`src/rtl/neander_pkg.sv`:
```
// Shared types for the Neander control unit: opcodes, ULA selects, FSM states
// and the control bundle that the state decode produces.
package neander_pkg;

    localparam int ADDR_W = 8;
    localparam int OP_W   = 4;

    typedef enum logic [3:0] {
        OP_NOP = 4'h0,
        OP_STA = 4'h1,
        OP_LDA = 4'h2,
        OP_ADD = 4'h3,
        OP_OR  = 4'h4,
        OP_AND = 4'h5,
        OP_NOT = 4'h6,
        OP_JMP = 4'h8,
        OP_JN  = 4'h9,
        OP_JZ  = 4'hA,
        OP_HLT = 4'hF
    } opcode_t;

    typedef enum logic [2:0] {
        ULA_ADD    = 3'b000,
        ULA_AND    = 3'b001,
        ULA_OR     = 3'b010,
        ULA_NOT    = 3'b011,
        ULA_PASS_Y = 3'b100
    } ula_op_t;

    typedef enum logic [4:0] {
        S_RESET,
        S_F0, S_F1, S_F2, S_F3, S_DEC,
        S_A0, S_A1, S_A2,
        S_O0, S_O1, S_O2,
        S_EX_LDA, S_EX_ADD, S_EX_OR, S_EX_AND, S_EX_NOT,
        S_S0, S_S1,
        S_JP, S_SKIP,
        S_HALT
    } state_t;

    typedef struct packed {
        logic    pc_load;
        logic    pc_inc;
        logic    rem_load;
        logic    sel_rem;
        logic    rdm_load;
        logic    sel_rdm;
        logic    mem_write;
        logic    ri_load;
        logic    ac_load;
        logic    nz_load;
        ula_op_t sel_ula;
        logic    halted;
    } ctrl_t;

    // Moore output table: every control line is a function of the state alone.
    function automatic ctrl_t ctrl_of(state_t s);
        ctrl_t c;
        c = '0;
        case (s)
            S_F0, S_A0: c.rem_load = 1'b1;
            S_F1, S_A1, S_SKIP: c.pc_inc = 1'b1;
            S_F2, S_A2, S_O2: c.rdm_load = 1'b1;
            S_F3: c.ri_load = 1'b1;
            S_O0: begin
                c.rem_load = 1'b1;
                c.sel_rem  = 1'b1;
            end
            S_EX_LDA, S_EX_ADD, S_EX_OR, S_EX_AND, S_EX_NOT: begin
                c.ac_load = 1'b1;
                c.nz_load = 1'b1;
                case (s)
                    S_EX_LDA: c.sel_ula = ULA_PASS_Y;
                    S_EX_OR:  c.sel_ula = ULA_OR;
                    S_EX_AND: c.sel_ula = ULA_AND;
                    S_EX_NOT: c.sel_ula = ULA_NOT;
                    default:  c.sel_ula = ULA_ADD;
                endcase
            end
            S_S0: begin
                c.rem_load = 1'b1;
                c.sel_rem  = 1'b1;
                c.rdm_load = 1'b1;
                c.sel_rdm  = 1'b1;
            end
            S_S1:    c.mem_write = 1'b1;
            S_JP:    c.pc_load   = 1'b1;
            S_HALT:  c.halted    = 1'b1;
            default: c = '0;
        endcase
        return c;
    endfunction

endpackage

```
`src/rtl/neander_control_if.sv`:
```
// Control/datapath bundle: RI opcode and N/Z flags towards the control unit,
// load/increment/select strobes towards the datapath.
interface neander_control_if;

    logic [neander_pkg::OP_W-1:0] opcode;
    logic       flag_n;
    logic       flag_z;
    logic       pc_load;
    logic       pc_inc;
    logic       rem_load;
    logic       sel_rem;
    logic       rdm_load;
    logic       sel_rdm;
    logic       mem_write;
    logic       ri_load;
    logic       ac_load;
    logic       nz_load;
    logic [2:0] sel_ula;
    logic       halted;

    modport master (
        input  opcode, flag_n, flag_z,
        output pc_load, pc_inc, rem_load, sel_rem, rdm_load, sel_rdm,
               mem_write, ri_load, ac_load, nz_load, sel_ula, halted
    );

    modport slave (
        output opcode, flag_n, flag_z,
        input  pc_load, pc_inc, rem_load, sel_rem, rdm_load, sel_rdm,
               mem_write, ri_load, ac_load, nz_load, sel_ula, halted
    );

endinterface

```
`src/rtl/neander_control.sv`:
```
// Neander control unit: sequences fetch, decode, operand access and execute
// for one instruction at a time; parks in S_HALT on HLT until reset.
module neander_control
    import neander_pkg::*;
(
    input  logic              clk,
    input  logic              rst,
    neander_control_if.master bus
);

    state_t state, state_nx;
    ctrl_t  ctrl, ctrl_nx;

    always_comb begin
        state_nx = state;
        case (state)
            S_RESET: state_nx = S_F0;
            S_F0:    state_nx = S_F1;
            S_F1:    state_nx = S_F2;
            S_F2:    state_nx = S_F3;
            S_F3:    state_nx = S_DEC;
            S_DEC: begin
                case (bus.opcode)
                    OP_STA, OP_LDA, OP_ADD, OP_OR, OP_AND, OP_JMP: state_nx = S_A0;
                    OP_NOT:  state_nx = S_EX_NOT;
                    OP_JN:   state_nx = bus.flag_n ? S_A0 : S_SKIP;
                    OP_JZ:   state_nx = bus.flag_z ? S_A0 : S_SKIP;
                    OP_HLT:  state_nx = S_HALT;
                    default: state_nx = S_F0;
                endcase
            end
            S_A0: state_nx = S_A1;
            S_A1: state_nx = S_A2;
            S_A2: begin
                // RI stays put for the whole instruction, so later forks re-read it.
                case (bus.opcode)
                    OP_STA:                 state_nx = S_S0;
                    OP_JMP, OP_JN, OP_JZ:   state_nx = S_JP;
                    default:                state_nx = S_O0;
                endcase
            end
            S_O0: state_nx = S_O1;
            S_O1: state_nx = S_O2;
            S_O2: begin
                case (bus.opcode)
                    OP_ADD:  state_nx = S_EX_ADD;
                    OP_OR:   state_nx = S_EX_OR;
                    OP_AND:  state_nx = S_EX_AND;
                    default: state_nx = S_EX_LDA;
                endcase
            end
            S_S0:   state_nx = S_S1;
            S_HALT: state_nx = S_HALT;
            default: state_nx = S_F0;
        endcase
        ctrl_nx = ctrl_of(state_nx);
    end

    // Outputs are registered from the next state, so ctrl always equals ctrl_of(state).
    always_ff @(posedge clk or negedge rst) begin
        if (!rst) begin
            state <= S_RESET;
            ctrl  <= '0;
        end else begin
            state <= state_nx;
            ctrl  <= ctrl_nx;
        end
    end

    assign bus.pc_load   = ctrl.pc_load;
    assign bus.pc_inc    = ctrl.pc_inc;
    assign bus.rem_load  = ctrl.rem_load;
    assign bus.sel_rem   = ctrl.sel_rem;
    assign bus.rdm_load  = ctrl.rdm_load;
    assign bus.sel_rdm   = ctrl.sel_rdm;
    assign bus.mem_write = ctrl.mem_write;
    assign bus.ri_load   = ctrl.ri_load;
    assign bus.ac_load   = ctrl.ac_load;
    assign bus.nz_load   = ctrl.nz_load;
    assign bus.sel_ula   = ctrl.sel_ula;
    assign bus.halted    = ctrl.halted;

endmodule

```
`src/flat_wrapper.sv`:
```
// flat-port wrapper written by rule: the top's interface ports become plain ports
module neander_control_flat import neander_pkg::*;
  (clk, rst, bus_opcode, bus_flag_n, bus_flag_z, bus_pc_load, bus_pc_inc, bus_rem_load, bus_sel_rem, bus_rdm_load, bus_sel_rdm, bus_mem_write, bus_ri_load, bus_ac_load, bus_nz_load, bus_sel_ula, bus_halted);
  neander_control_if bus_i ();
  input  logic clk;
  input  logic rst;
  input wire logic [$bits(bus_i.opcode)-1:0] bus_opcode;
  input wire logic [$bits(bus_i.flag_n)-1:0] bus_flag_n;
  input wire logic [$bits(bus_i.flag_z)-1:0] bus_flag_z;
  output wire logic [$bits(bus_i.pc_load)-1:0] bus_pc_load;
  output wire logic [$bits(bus_i.pc_inc)-1:0] bus_pc_inc;
  output wire logic [$bits(bus_i.rem_load)-1:0] bus_rem_load;
  output wire logic [$bits(bus_i.sel_rem)-1:0] bus_sel_rem;
  output wire logic [$bits(bus_i.rdm_load)-1:0] bus_rdm_load;
  output wire logic [$bits(bus_i.sel_rdm)-1:0] bus_sel_rdm;
  output wire logic [$bits(bus_i.mem_write)-1:0] bus_mem_write;
  output wire logic [$bits(bus_i.ri_load)-1:0] bus_ri_load;
  output wire logic [$bits(bus_i.ac_load)-1:0] bus_ac_load;
  output wire logic [$bits(bus_i.nz_load)-1:0] bus_nz_load;
  output wire logic [$bits(bus_i.sel_ula)-1:0] bus_sel_ula;
  output wire logic [$bits(bus_i.halted)-1:0] bus_halted;
  assign bus_i.opcode = bus_opcode;
  assign bus_i.flag_n = bus_flag_n;
  assign bus_i.flag_z = bus_flag_z;
  assign bus_pc_load = bus_i.pc_load;
  assign bus_pc_inc = bus_i.pc_inc;
  assign bus_rem_load = bus_i.rem_load;
  assign bus_sel_rem = bus_i.sel_rem;
  assign bus_rdm_load = bus_i.rdm_load;
  assign bus_sel_rdm = bus_i.sel_rdm;
  assign bus_mem_write = bus_i.mem_write;
  assign bus_ri_load = bus_i.ri_load;
  assign bus_ac_load = bus_i.ac_load;
  assign bus_nz_load = bus_i.nz_load;
  assign bus_sel_ula = bus_i.sel_ula;
  assign bus_halted = bus_i.halted;
  neander_control u_core (.clk(clk), .rst(rst), .bus(bus_i));
endmodule
```
`config.mk`:
```
export PLATFORM = asap7
export DESIGN_NAME = neander_control_flat
export DESIGN_NICKNAME = d
export VERILOG_FILES = /design/src/rtl/neander_pkg.sv /design/src/rtl/neander_control_if.sv /design/src/rtl/neander_control.sv /design/src/flat_wrapper.sv
export SDC_FILE = /design/constraint.sdc
export NUM_CORES = 1
export LEC_CHECK = 0
export ABC_AREA = 1
export BUFFER_PORTS_ARGS = -buffer_cell BUFx2_ASAP7_75t_R
export CORE_ASPECT_RATIO = 1.2
export CORE_MARGIN = 1
export CORE_UTILIZATION = 50
export CORNER = BC
export DETAILED_ROUTE_END_ITERATION = 12
export GPL_TIMING_DRIVEN = 0
export PLACE_DENSITY = 0.72
export SYNTH_ARGS = -nofsm -noshare
export SYNTH_HDL_FRONTEND = slang
export SYNTH_SLANG_ARGS = --single-unit
export TNS_END_PERCENT = 50
```
`constraint.sdc`:
```
# times in ps, capacitances in fF
create_clock -name clk -period 280 [get_ports clk]
set_input_delay 14 -clock clk [delete_from_list [all_inputs] [get_ports clk]]
set_output_delay 14 -clock clk [all_outputs]
set_load 3 [all_outputs]
```
======== Word level (Yosys, flattened, before mapping) ========
Index checks and enable logic that the tools add are counted.
operators by class
  multiply operators ...................... 0
  bitwise logic cells ..................... 0
  divide/modulo/power cells ............... 0
  multiplexer cells ....................... 17
  shift-type cells ........................ 0
  reductions and logical operators ........ 7
  order comparisons ....................... 0
  $add $sub $neg .......................... 0
  eq/ne operators ......................... 42
operators by type and width
  operator                                                               count
  5-bit case mux with 13 select lines                                    1
  5-bit by 4-bit equality test with 1-bit output, second input constant  11
  5-bit equality test, second input constant                             8
  5-bit by 3-bit equality test with 1-bit output, second input constant  7
  5-bit case mux with 5 select lines                                     1
  5-bit by 2-bit equality test with 1-bit output, second input constant  4
  4-bit equality test, second input constant                             4
  5-bit 2-to-1 mux                                                       3
  4-bit by 3-bit equality test with 1-bit output, second input constant  3
  3-bit case mux with 4 select lines                                     1
  5-bit by 1-bit equality test with 1-bit output, second input constant  2
  5-bit case mux with 2 select lines                                     1
  1-bit 2-to-1 mux                                                       9
  4-bit by 2-bit equality test with 1-bit output, second input constant  2
  4-bit OR reduction                                                     2
  2-bit case mux with 3 select lines                                     1
  3-bit OR reduction                                                     2
  6-bit OR reduction                                                     1
  5-bit OR reduction                                                     1
  4-bit by 1-bit equality test with 1-bit output, second input constant  1
  2-bit OR reduction                                                     1
word-level totals
  memory bits (writable) .................. 0
  output and inout port bits .............. 14
  input bits .............................. 8
  bits in latches ......................... 0
  memories kept ........................... 0
  bits in read-only memories .............. 0
  bits in registers ....................... 19
  logic and storage cells ................. 79

======== Depth between registers and ports, before layout ========
Gate-level depths: netlist (run 1).
  depth in word-level cells ............... 7
  mapped depth ............................ 12
  mapped depth without buffers ............ 11

======== Worst setup path after synthesis (run 1) ========
No wires, ideal clock.
  path type ............................... reg2reg
  start point ............................. register u_core.state[2]
  end point ............................... register u_core.ctrl (netlist bit u_core.bus.rdm_load)
  setup slack ............................. 72.2 ps
  data required time ...................... 265.0 ps
  cell stages (with the launch flop) ...... 12
  period minus slack after synthesis ...... 207.8 ps
  library setup time ...................... 15.0 ps
  data arrival time ....................... 192.7 ps
  cells stage by stage .................... DFFASRHQNx1 > INVx4 > NOR2x2 > INVx2 > NOR2x2 > NOR2x1 > NAND2x1 > NOR2x1 > NAND2x1 > AND2x2 > AOI21x1 > OAI21x1
RTL lines
  what                    line                   source
  start, declared         neander_control.sv:11  state_t state, state_nx;
  start signal, assigned  neander_control.sv:65  state <= state_nx;
  end signal, assigned    neander_control.sv:66  ctrl <= ctrl_nx;
  end, declared           neander_control.sv:12  ctrl_t ctrl, ctrl_nx;

==> impl_metrics.yaml, run 1 <==
yosys:
  syn_area_per_cell_um2: 0.130
  synth.distinct_cells: 28
  synth_cells: 177
  ys_warn_count: 1
  synthesis.area_um2: 23.1
  synth_seq_area_share: 0.295
  synth.ff_latch_count: 18
global_routing:
  grt_max_degree: 19
  grt_pass1_wl_um: 573
  grt_usage: 0.0558
  grt_pass1_vias: 1348
  grt.overflow.total: 0
clock_tree:
  cts_sinks: 18
  clkTransAtPathRegs_ps: 20
  root_buffer: "BUFx2"
  numCtsBuffers: 3
  cts-resized-gates: 0
  cts_tree: "built"
  cts_max_level: 1
  clock_path_buffers: 2
  clkLatencyLatePin_ps: 31
  cts_setup_buffers: 0
  cts_hold_buf: 2
placed_design:
  dpl-instance-area_um2: 26.9
  io_buffers: 20
  gp_congestion: 0.485
  hpwl_um: 302
floorplanning:
  die_h_um: 9.45
  fp-row-count: 27
  initial_core_util: 0.515
  num_io_pins: 22
  core_um2: 44.9
  dieArea_um2: 77.5
  die-width_um: 8.20
layout:
  layout-drive-gt1-share: 0.356
  synthToLayoutAreaGrowth_pct: 17.9
  antennaDiodeCount: 0
  most-common-layout-cells: "INVx1, BUFx2, NAND2x1"
  final_area_um2: 27.2
  fin_nets: 229
  fin_util: 0.607
  fillers: 253
critical_path:
  arrival_ps: 242
  critical_path.endpoint_type: "flip-flop"
  crit_path_start_kind: "flip-flop"
  worstPathRequired_ps: 299
  path_max_fanout: 5
  worstSetupPathType: "reg2reg"
power_and_ir_drop:
  peakVddDrop_mv: 4.47
  power_density_nw_per_um2: 26100
  p_leak_nw: 14.6
timing:
  rsz0062_at_grt: "false"
  final-hold-violation-count: 0
  max_freq_mhz: 4470
  maxSlewViolCount: 0
  tns_ps: 0
  finClkSkew_ps: 2.02
  period_needed_ps: 224
  period_share: 0.799
  relSlewSlack: 0.820
  whs_ps: 8.74
  tightest_slew_ps: 57.5
  setup_violations: 0
drt:
  routed-via-count: 1437
  vias_per_cell: 5.26
  dr.pass1.iters: 2
  dr.first_iter.drc_count: 21
  routed_wl_um: 323
  drc: 0
  antenna_left: 0
  avgRoutedWirePerCell_um: 1.18
outcome:
  run_status: "finished clean"
job:
  max-cap-violations: 0
worst_hold_path:
  holdCritPathClass: "in2async"
## logic make-up (layout without fill, tap and decap cells)
family,Yosys count,in the layout,synth area share
AND/OR/NAND/NOR,83,83,0.422
buffers and inverters,45,70,0.123
AO/OA/AOI/OAI,30,30,0.157
flip-flops,18,18,0.295
other,1,18,0.00189
## per-stage QoR
stage	instances	worst slack (ps)	power, mW
after CTS	273	56.8	0.716
after floorplan	194	72.2	0.617
final	273	56.2	0.712
after global placement	268	61.1	0.671
after global routing	273	48.7	0.740
after detailed placement	268	60.5	0.676
## cells in the mapped netlist
| library cell | n | share of area |
|---|---|---|
| AO21x1 | 6 | 0.023 |
| AOI211x1 | 4 | 0.030 |
| INVx2 | 7 | 0.018 |
| BUFx3 | 1 | 0.0038 |
| OAI21x1 | 11 | 0.056 |
| NAND3x1 | 7 | 0.049 |
| AND2x4 | 1 | 0.0063 |
| INVx1 | 26 | 0.049 |
| AO22x2 | 2 | 0.013 |
| INVx4 | 3 | 0.011 |
| NOR2x1 | 19 | 0.072 |
| BUFx2 | 1 | 0.0032 |
| BUFx6f | 5 | 0.032 |
| TIEHIx1 | 1 | 0.0019 |
| OA21x2 | 1 | 0.0044 |
| AND4x1 | 1 | 0.0044 |
| AND2x2 | 5 | 0.019 |
| NOR3x1 | 1 | 0.0069 |
| AND3x1 | 3 | 0.011 |
| AOI22x1 | 1 | 0.0063 |
| NAND2x2 | 9 | 0.057 |
| OR2x2 | 1 | 0.0038 |
| NAND3x2 | 3 | 0.038 |
| INVx3 | 2 | 0.0063 |
| AOI21x1 | 5 | 0.025 |
| DFFASRHQNx1 | 18 | 0.30 |
| NOR2x2 | 12 | 0.076 |
| NAND2x1 | 21 | 0.080 |
## critical path, stage by stage (launching register included)
cell and delay (ps):
DFFASRHQNx1 65, INVx4 15, NOR2x2 19, INVx2 9
NOR2x2 12, NOR2x1 12, NAND2x1 12, NOR2x1 17
NAND2x1 11, AND2x2 17, AOI21x1 8, OAI21x1 10
## path summary, 6_finish.rpt
path | startpoint | endpoint | slack (ps) | cells after the start
max | u_core.state[2] | u_core.bus.rdm_load | 56 | 11
min | rst | u_core.bus.pc_load | 9 | 3
max reg2reg | u_core.state[2] | u_core.bus.rdm_load | 56 | 11
min reg2reg | u_core.state[0] | u_core.bus.ri_load | 69 | 3
max in group asynchronous | rst | u_core.state[4] | 257 | 3
min in group clk | bus_opcode[1] | u_core.bus.pc_load | 14 | 4
## cell type report
| type | count | area [µm²] | share of cell area |
|---|---|---|---|
| plain buffers | 7 | 0.889 | 0.0327 |
| clock buffers | 3 | 0.219 | 0.00803 |
| well taps | 54 | 1.57 | 0.0578 |
| inverters | 38 | 1.95 | 0.0717 |
| tie cells | 18 | 0.787 | 0.0289 |
| flip-flops and latches | 18 | 6.82 | 0.251 |
| multi-input cells | 113 | 13.4 | 0.491 |
| repair buffers | 22 | 1.60 | 0.0589 |
## sequential cells by signal, summed over array words and instances (netlist names)
signal,count
u_core.bus.sel_rdm,1
u_core.bus.rdm_load,1
u_core.bus.ri_load,1
u_core.state,5
u_core.bus.sel_rem,1
u_core.bus.pc_inc,1
u_core.bus.mem_write,1
u_core.bus.halted,1
u_core.bus.sel_ula,3
u_core.bus.rem_load,1
u_core.bus.pc_load,1
u_core.bus.nz_load,1
## per-layer routing
metal,routed length (µm),GRT usage,vias up
M7,0,0,-
M6,0,0,0
M5,12,0.0235,0
M4,17,0.00749,11
M3,186,0.128,46
M2,107,0.110,779
M1,-,-,601
## power by group
| part | switching [mW] | total (mW) | leakage [nW] | internal (mW) |
|---|---|---|---|---|
| registers | 0.0166 | 0.134 | 1.90 | 0.118 |
| logic | 0.342 | 0.537 | 12.6 | 0.195 |
| clock network | 0.0262 | 0.0408 | 0.130 | 0.0146 |
Power figures use the tool's default switching activity.
==> run 2, diff against run 1 <==
ABC_AREA = 0   (was 1)
PLACE_DENSITY = 0.73   (was 0.72)
clock period = 226 ps   (was 280 ps; I/O delays follow)
==> impl_metrics.yaml, run 2 <==
clock_tree:
  numCtsBuffers: 3
  clock_path_buffers: 2
  clkTransAtPathRegs_ps: 22
  root_buffer: "BUFx2"
  clkLatencyLatePin_ps: 32
  cts_sinks: 18
  cts_tree: "built"
  cts_max_level: 1
yosys:
  synthAdderAreaFrac: 0
  synth_area_leader_cell: "DFFASRHQNx1"
  synth_seq_area_share: 0.372
  ys_top_cells_by_area: "DFFASRHQNx1, AO21x1, INVx1"
  synth.distinct_cells: 35
  synth-xor-area-share: 0.0278
  synth_cells: 141
  synth.ff_latch_count: 18
  synth_comb_area_leader: "simple AND/OR/NAND/NOR gates"
  synthesis.area_um2: 18.3
  async_flop_share: 1.00
  ys.flop_type: "DFFASRHQNx1"
  yosysMostFrequentCell: "INVx1"
  synthSimpleGateAreaFrac: 0.285
  synth_compound_area_frac: 0.179
  yosysTopAreaCellShare: 0.372
  syn_area_per_cell_um2: 0.130
  synthTopCellsByCount: "INVx1, DFFASRHQNx1, AO21x1, AND2x2, OA21x2"
  ys_warn_count: 1
floorplanning:
  dieArea_um2: 65.0
  die-width_um: 7.53
  num_io_pins: 22
  initial_core_util: 0.519
  fp-row-count: 24
  die_h_um: 8.63
  core_um2: 35.3
layout:
  fin_cells: 238
  fin_nets: 199
  top_register: "u_core.state"
  multi_input_area_um2: 9.48
  fillers: 205
  antennaDiodeCount: 0
  layout-drive-gt1-share: 0.437
  synthToLayoutAreaGrowth_pct: 29.6
  most-common-layout-cells: "BUFx2, INVx1, DFFASRHQNx1, TIEHIx1, AO21x1"
  final_common_cell: "BUFx2"
  regArea_um2: 6.82
  final_area_um2: 23.8
  largest_reg_flops: 5
  fin_util: 0.672
timing:
  setup_violations: 0
  relSlewSlack: 0.826
  period_needed_ps: 223
  final-hold-violation-count: 0
  finClkSkew_ps: 2.58
  maxSlewViolCount: 0
  period_share: 0.987
  tns_ps: 0
  fin_ws_ps: 3.04
  whs_ps: 0.646
  max_freq_mhz: 4490
  tightest_slew_ps: 55.6
critical_path:
  critical_path.endpoint_type: "flip-flop"
  crit_chain: "BUFx6f > INVx4 > AND5x2 > AND4x1 > OR4x2 > OR2x2 > BUFx6f > AO22x1 > AO32x1"
  r2r-end: "u_core.bus.rdm_load"
  r2r-start: "u_core.state[0]"
  cp_common_cell: "BUFx6f"
  path_buf_inv: 3
  arrival_ps: 245
  cpLargestDelayFamily: "simple AND/OR/NAND/NOR gates"
  path_max_fanout: 7
  cp_slowest_cell: "DFFASRHQNx1"
  worstSetupPathType: "reg2reg"
  worstPathRequired_ps: 248
  crit_path_start_kind: "flip-flop"
  crit_path_max_incr_delay_ps: 46
  reg2reg_slack_ps: 3
  rr_worst_depth: 9
worst_hold_path:
  holdCritPathClass: "in2reg"
  whs_path_depth: 3
  holdPathEnd: "u_core.state[2]"
  min_from: "bus_opcode[1]"
drt:
  avgRoutedWirePerCell_um: 1.33
  routed-via-count: 1342
  vias_per_cell: 5.64
  routed_wl_um: 316
  drc: 0
  routed-wl-m4_um: 27
  dr.first_iter.drc_count: 17
  dr.pass1.iters: 2
  wl_m2_um: 91
  antenna_left: 0
  dr_wl_m3_um: 190
global_routing:
  grt.overflow.total: 0
  grt_max_degree: 19
  grt_pass1_vias: 1323
  grt_pass1_wl_um: 534
  grt_usage: 0.0612
power_and_ir_drop:
  power.total_mw: 0.827
  peakVddDrop_mv: 11.6
  power_density_nw_per_um2: 34800
  p_leak_nw: 12.9
placed_design:
  gp_congestion: 0.485
  hpwl_um: 264
  io_buffers: 18
  post-place-cells: 224
  dpl_worst_slack_ps: -9.21
  dpl-instance-area_um2: 21.8
outcome:
  run_status: "finished clean"
job:
  max-cap-violations: 0
run 2: cell types whose count changed in the layout (fill, tap and decap cells not counted), sizes merged, moves of 5 or more:
cell,delta
BUF,+10
OAI21,-10
INV,-12
OR3,+5
OR4,+5
AOI21,-5
NAND3,-10
AO21,+5
OA21,+7
NOR2,-26
NAND2,-23
run 2: report_power, final:
group / total [mW] / internal (mW) / switching, mW
Sequential: 0.154 / 0.141 / 0.0124
Combinational: 0.601 / 0.300 / 0.300
Clock: 0.0731 / 0.0378 / 0.0352
Total: 0.827 / 0.480 / 0.348
run 2: worst reg2reg max path, delay by kind of cell, from the launching register on:
kind	cells	stage delay, ps
AND/OR/NAND/NOR	4	90
flip-flops	1	46
buffers and inverters	3	41
AO/OA/AOI/OAI	2	34
run 2: layer usage:
metal / up-vias / global-route usage / part of all wire
M6: 0 / 0 / 0
M1: 546 / - / -
M5: 0 / 0.0214 / 0.025
M4: 5 / 0.0157 / 0.085
M3: 54 / 0.154 / 0.60
M2: 737 / 0.0997 / 0.29
M7: - / 0 / 0
run 2: layout make-up:
| type | instances | area share |
|---|---|---|
| multi-input cells | 86 | 0.399 |
| flip-flops and latches | 18 | 0.287 |
| tie cells | 18 | 0.0331 |
| clock buffers | 4 | 0.0166 |
| inverters | 26 | 0.0564 |
| repair buffers | 28 | 0.0957 |
| plain buffers | 10 | 0.0534 |
| well taps | 48 | 0.0589 |
run 2: what timing repair did:
| item | 4_1_cts | 5_1_grt |
|---|---|---|
| pin swaps | 2 | 1 |
| setup endpoints to repair | 5 | 4 |
| setup buffers | 4 | 4 |
| endpoints found under the hold margin | 18 | 0 |
| gates resized for setup | 3 | 5 |
| hold buffers | 2 | 0 |
run 2: kinds of logic after synthesis:
kind of cell / Yosys count
simple gates: 52
compound gates: 31
xor+xnor: 3
flops: 18
buf+inv: 36
other cells: 1
run 2: worst max-delay path by stage:
stage                    start             endpoint  cells past startpoint  slack [ps]
4_1_cts        u_core.state[0]  u_core.bus.rdm_load                      9         0.1
3_5_place_dp   u_core.state[3]  u_core.bus.rdm_load                      8          -9
6_report       u_core.state[0]  u_core.bus.rdm_load                      9           3
2_1_floorplan  u_core.state[3]  u_core.bus.rdm_load                      8           4
5_1_grt        u_core.state[0]  u_core.bus.rdm_load                      9        -0.4
3_3_place_gp   u_core.state[3]  u_core.bus.rdm_load                      8          -8
==> run 3, diff against run 2 <==
SLEW_MARGIN = 30   (was unset)
clock period = 220 ps   (was 226 ps; I/O delays follow)
==> impl_metrics.yaml, run 3 (synthesis gave the netlist of run 2 again) <==
global_routing:
  grt_pass1_wl_um: 521
  grt_pass1_vias: 1245
  grt.overflow.total: 0
  grt_max_degree: 19
  grt_usage: 0.0609
drt:
  routed_wl_um: 318
  drc: 0
  routed-via-count: 1371
  dr.pass1.iters: 2
  dr.first_iter.drc_count: 30
  vias_per_cell: 5.76
  antenna_left: 0
  avgRoutedWirePerCell_um: 1.34
layout:
  fin_nets: 199
  layout-drive-gt1-share: 0.426
  largest_reg_flops: 5
  fin_cells: 238
  final_area_um2: 23.3
  synthToLayoutAreaGrowth_pct: 26.9
  most-common-layout-cells: "BUFx2, INVx1, DFFASRHQNx1, TIEHIx1, AO21x1"
  regArea_um2: 6.82
  multi_input_area_um2: 9.19
  fillers: 183
  final_common_cell: "BUFx2"
  top_register: "u_core.state"
  antennaDiodeCount: 0
floorplanning:
  initial_core_util: 0.519
  dieArea_um2: 65.0
  core_um2: 35.3
  die_h_um: 8.63
  num_io_pins: 22
  die-width_um: 7.53
  fp-row-count: 24
clock_tree:
  clkTransAtPathRegs_ps: 22
  cts_sinks: 18
  numCtsBuffers: 3
  root_buffer: "BUFx2"
  clock_path_buffers: 2
  cts_max_level: 1
  clkLatencyLatePin_ps: 33
  cts_tree: "built"
placed_design:
  gp_congestion: 0.484
  hpwl_um: 265
  dpl-instance-area_um2: 22.0
  io_buffers: 18
  post-place-cells: 224
timing:
  max_freq_mhz: 4510
  fin_ws_ps: -1.51
  relSlewSlack: 0.832
  period_needed_ps: 222
  period_share: 1.01
  rsz0062_at_grt: "true"
  final-hold-violation-count: 0
  tightest_slew_ps: 53.8
  maxSlewViolCount: 0
  finClkSkew_ps: 2.75
  setup_violations: 1
critical_path:
  path_max_fanout: 8
  cp_slowest_cell: "DFFASRHQNx1"
  path_buf_inv: 2
  crit_path_max_incr_delay_ps: 45
  cp.depth: 8
  rr_worst_depth: 8
  worstSetupPathType: "reg2reg"
  arrival_ps: 243
  crit_path_start_kind: "flip-flop"
  r2r-start: "u_core.state[1]"
  cp-startpoint: "u_core.state[1]"
  critical_path.endpoint_type: "flip-flop"
  reg2reg_slack_ps: -2
  crit_chain: "BUFx6f > INVx2 > AND5x2 > AND4x1 > OR4x2 > OR2x2 > AO22x1 > AO32x1"
  critPathCapture: "u_core.bus.rdm_load"
  r2r-end: "u_core.bus.rdm_load"
  worstPathRequired_ps: 242
  cpLargestDelayFamily: "simple AND/OR/NAND/NOR gates"
power_and_ir_drop:
  p_leak_nw: 12.5
  peakVddDrop_mv: 11.1
  power_density_nw_per_um2: 34600
outcome:
  violations: "negative setup slack"
  run_status: "complete, but fails checks"
job:
  max-cap-violations: 0
worst_hold_path:
  holdCritPathClass: "in2async"
==> run 3: cell count changes in the layout (fill, tap and decap cells not counted) <==
cell	delta
AND3x1	+1
BUFx6f	-3
BUFx2	+1
AND5x2	-1
AND3x4	-1
INVx3	-1
BUFx3	+2
INVx2	+1
AND5x1	+1
==> run 3: area by class of cell <==
class	count	area share
Clock buffer	4	0.0169
Inverter	26	0.0570
Multi-Input combinational cell	86	0.395
Sequential cell	18	0.293
Tie cell	18	0.0338
Timing Repair Buffer	29	0.0984
Tap cell	48	0.0602
Buffer	9	0.0457
==> run 3: what timing repair did <==
| action | in CTS | in global routing |
|---|---|---|
| resized for setup | 2 | 1 |
| pin swaps | 3 | 3 |
| hold buffers | 3 | 0 |
| endpoints found under the hold margin | 19 | 0 |
| endpoints found under the setup margin | 5 | 4 |
| setup buffers | 6 | 2 |
==> run 3: metrics by stage <==
step / utilization / hold slack [ps] / setup TNS, ps / setup WS, ps / total power, mW
2_1_floorplan: - / -5.90 / 0 / 0.124 / 0.639
3_3_place_gp: 0.622 / 17.6 / -44.1 / -11.4 / 0.700
4_1_cts: 0.653 / 4.89 / 0 / 0.425 / 0.797
6_report: 0.658 / 5.54 / -1.51 / -1.51 / 0.805
5_1_grt: 0.658 / 5.29 / -11.3 / -4.81 / 0.830
3_5_place_dp: 0.622 / 18.0 / -46.4 / -11.5 / 0.705
==> run 3: report_power, final <==
group | switching (mW) | internal (mW) | leakage (nW)
combinational | 0.298 | 0.274 | 10.3
clock | 0.0359 | 0.0388 | 0.283
sequential | 0.0125 | 0.145 | 1.90
total | 0.347 | 0.458 | 12.5
==> run 3: worst min path at each step <==
stage	from	to	depth (start not counted)
floorplan	rst	u_core.bus.halted	0
detailed placement	rst	u_core.bus.rem_load	1
finish	rst	u_core.bus.sel_ula[0]	3
global placement	rst	u_core.bus.sel_rem	1
global route	rst	u_core.state[4]	3
CTS	rst	u_core.bus.rem_load	3
==> run 3: worst min-delay path: cells and delay by family <==
family	cells	cell delay, ps
buf+inv	3	51
==> run 3: metal layers <==
layer	vias up	wire, µm	global-route usage	part of all wire
M7	-	0	0	0
M6	0	0	0	0
M5	0	9	0.0252	0.028
M4	8	21	0.0144	0.066
M3	67	186	0.145	0.58
M2	750	101	0.107	0.32
M1	546	-	-	-
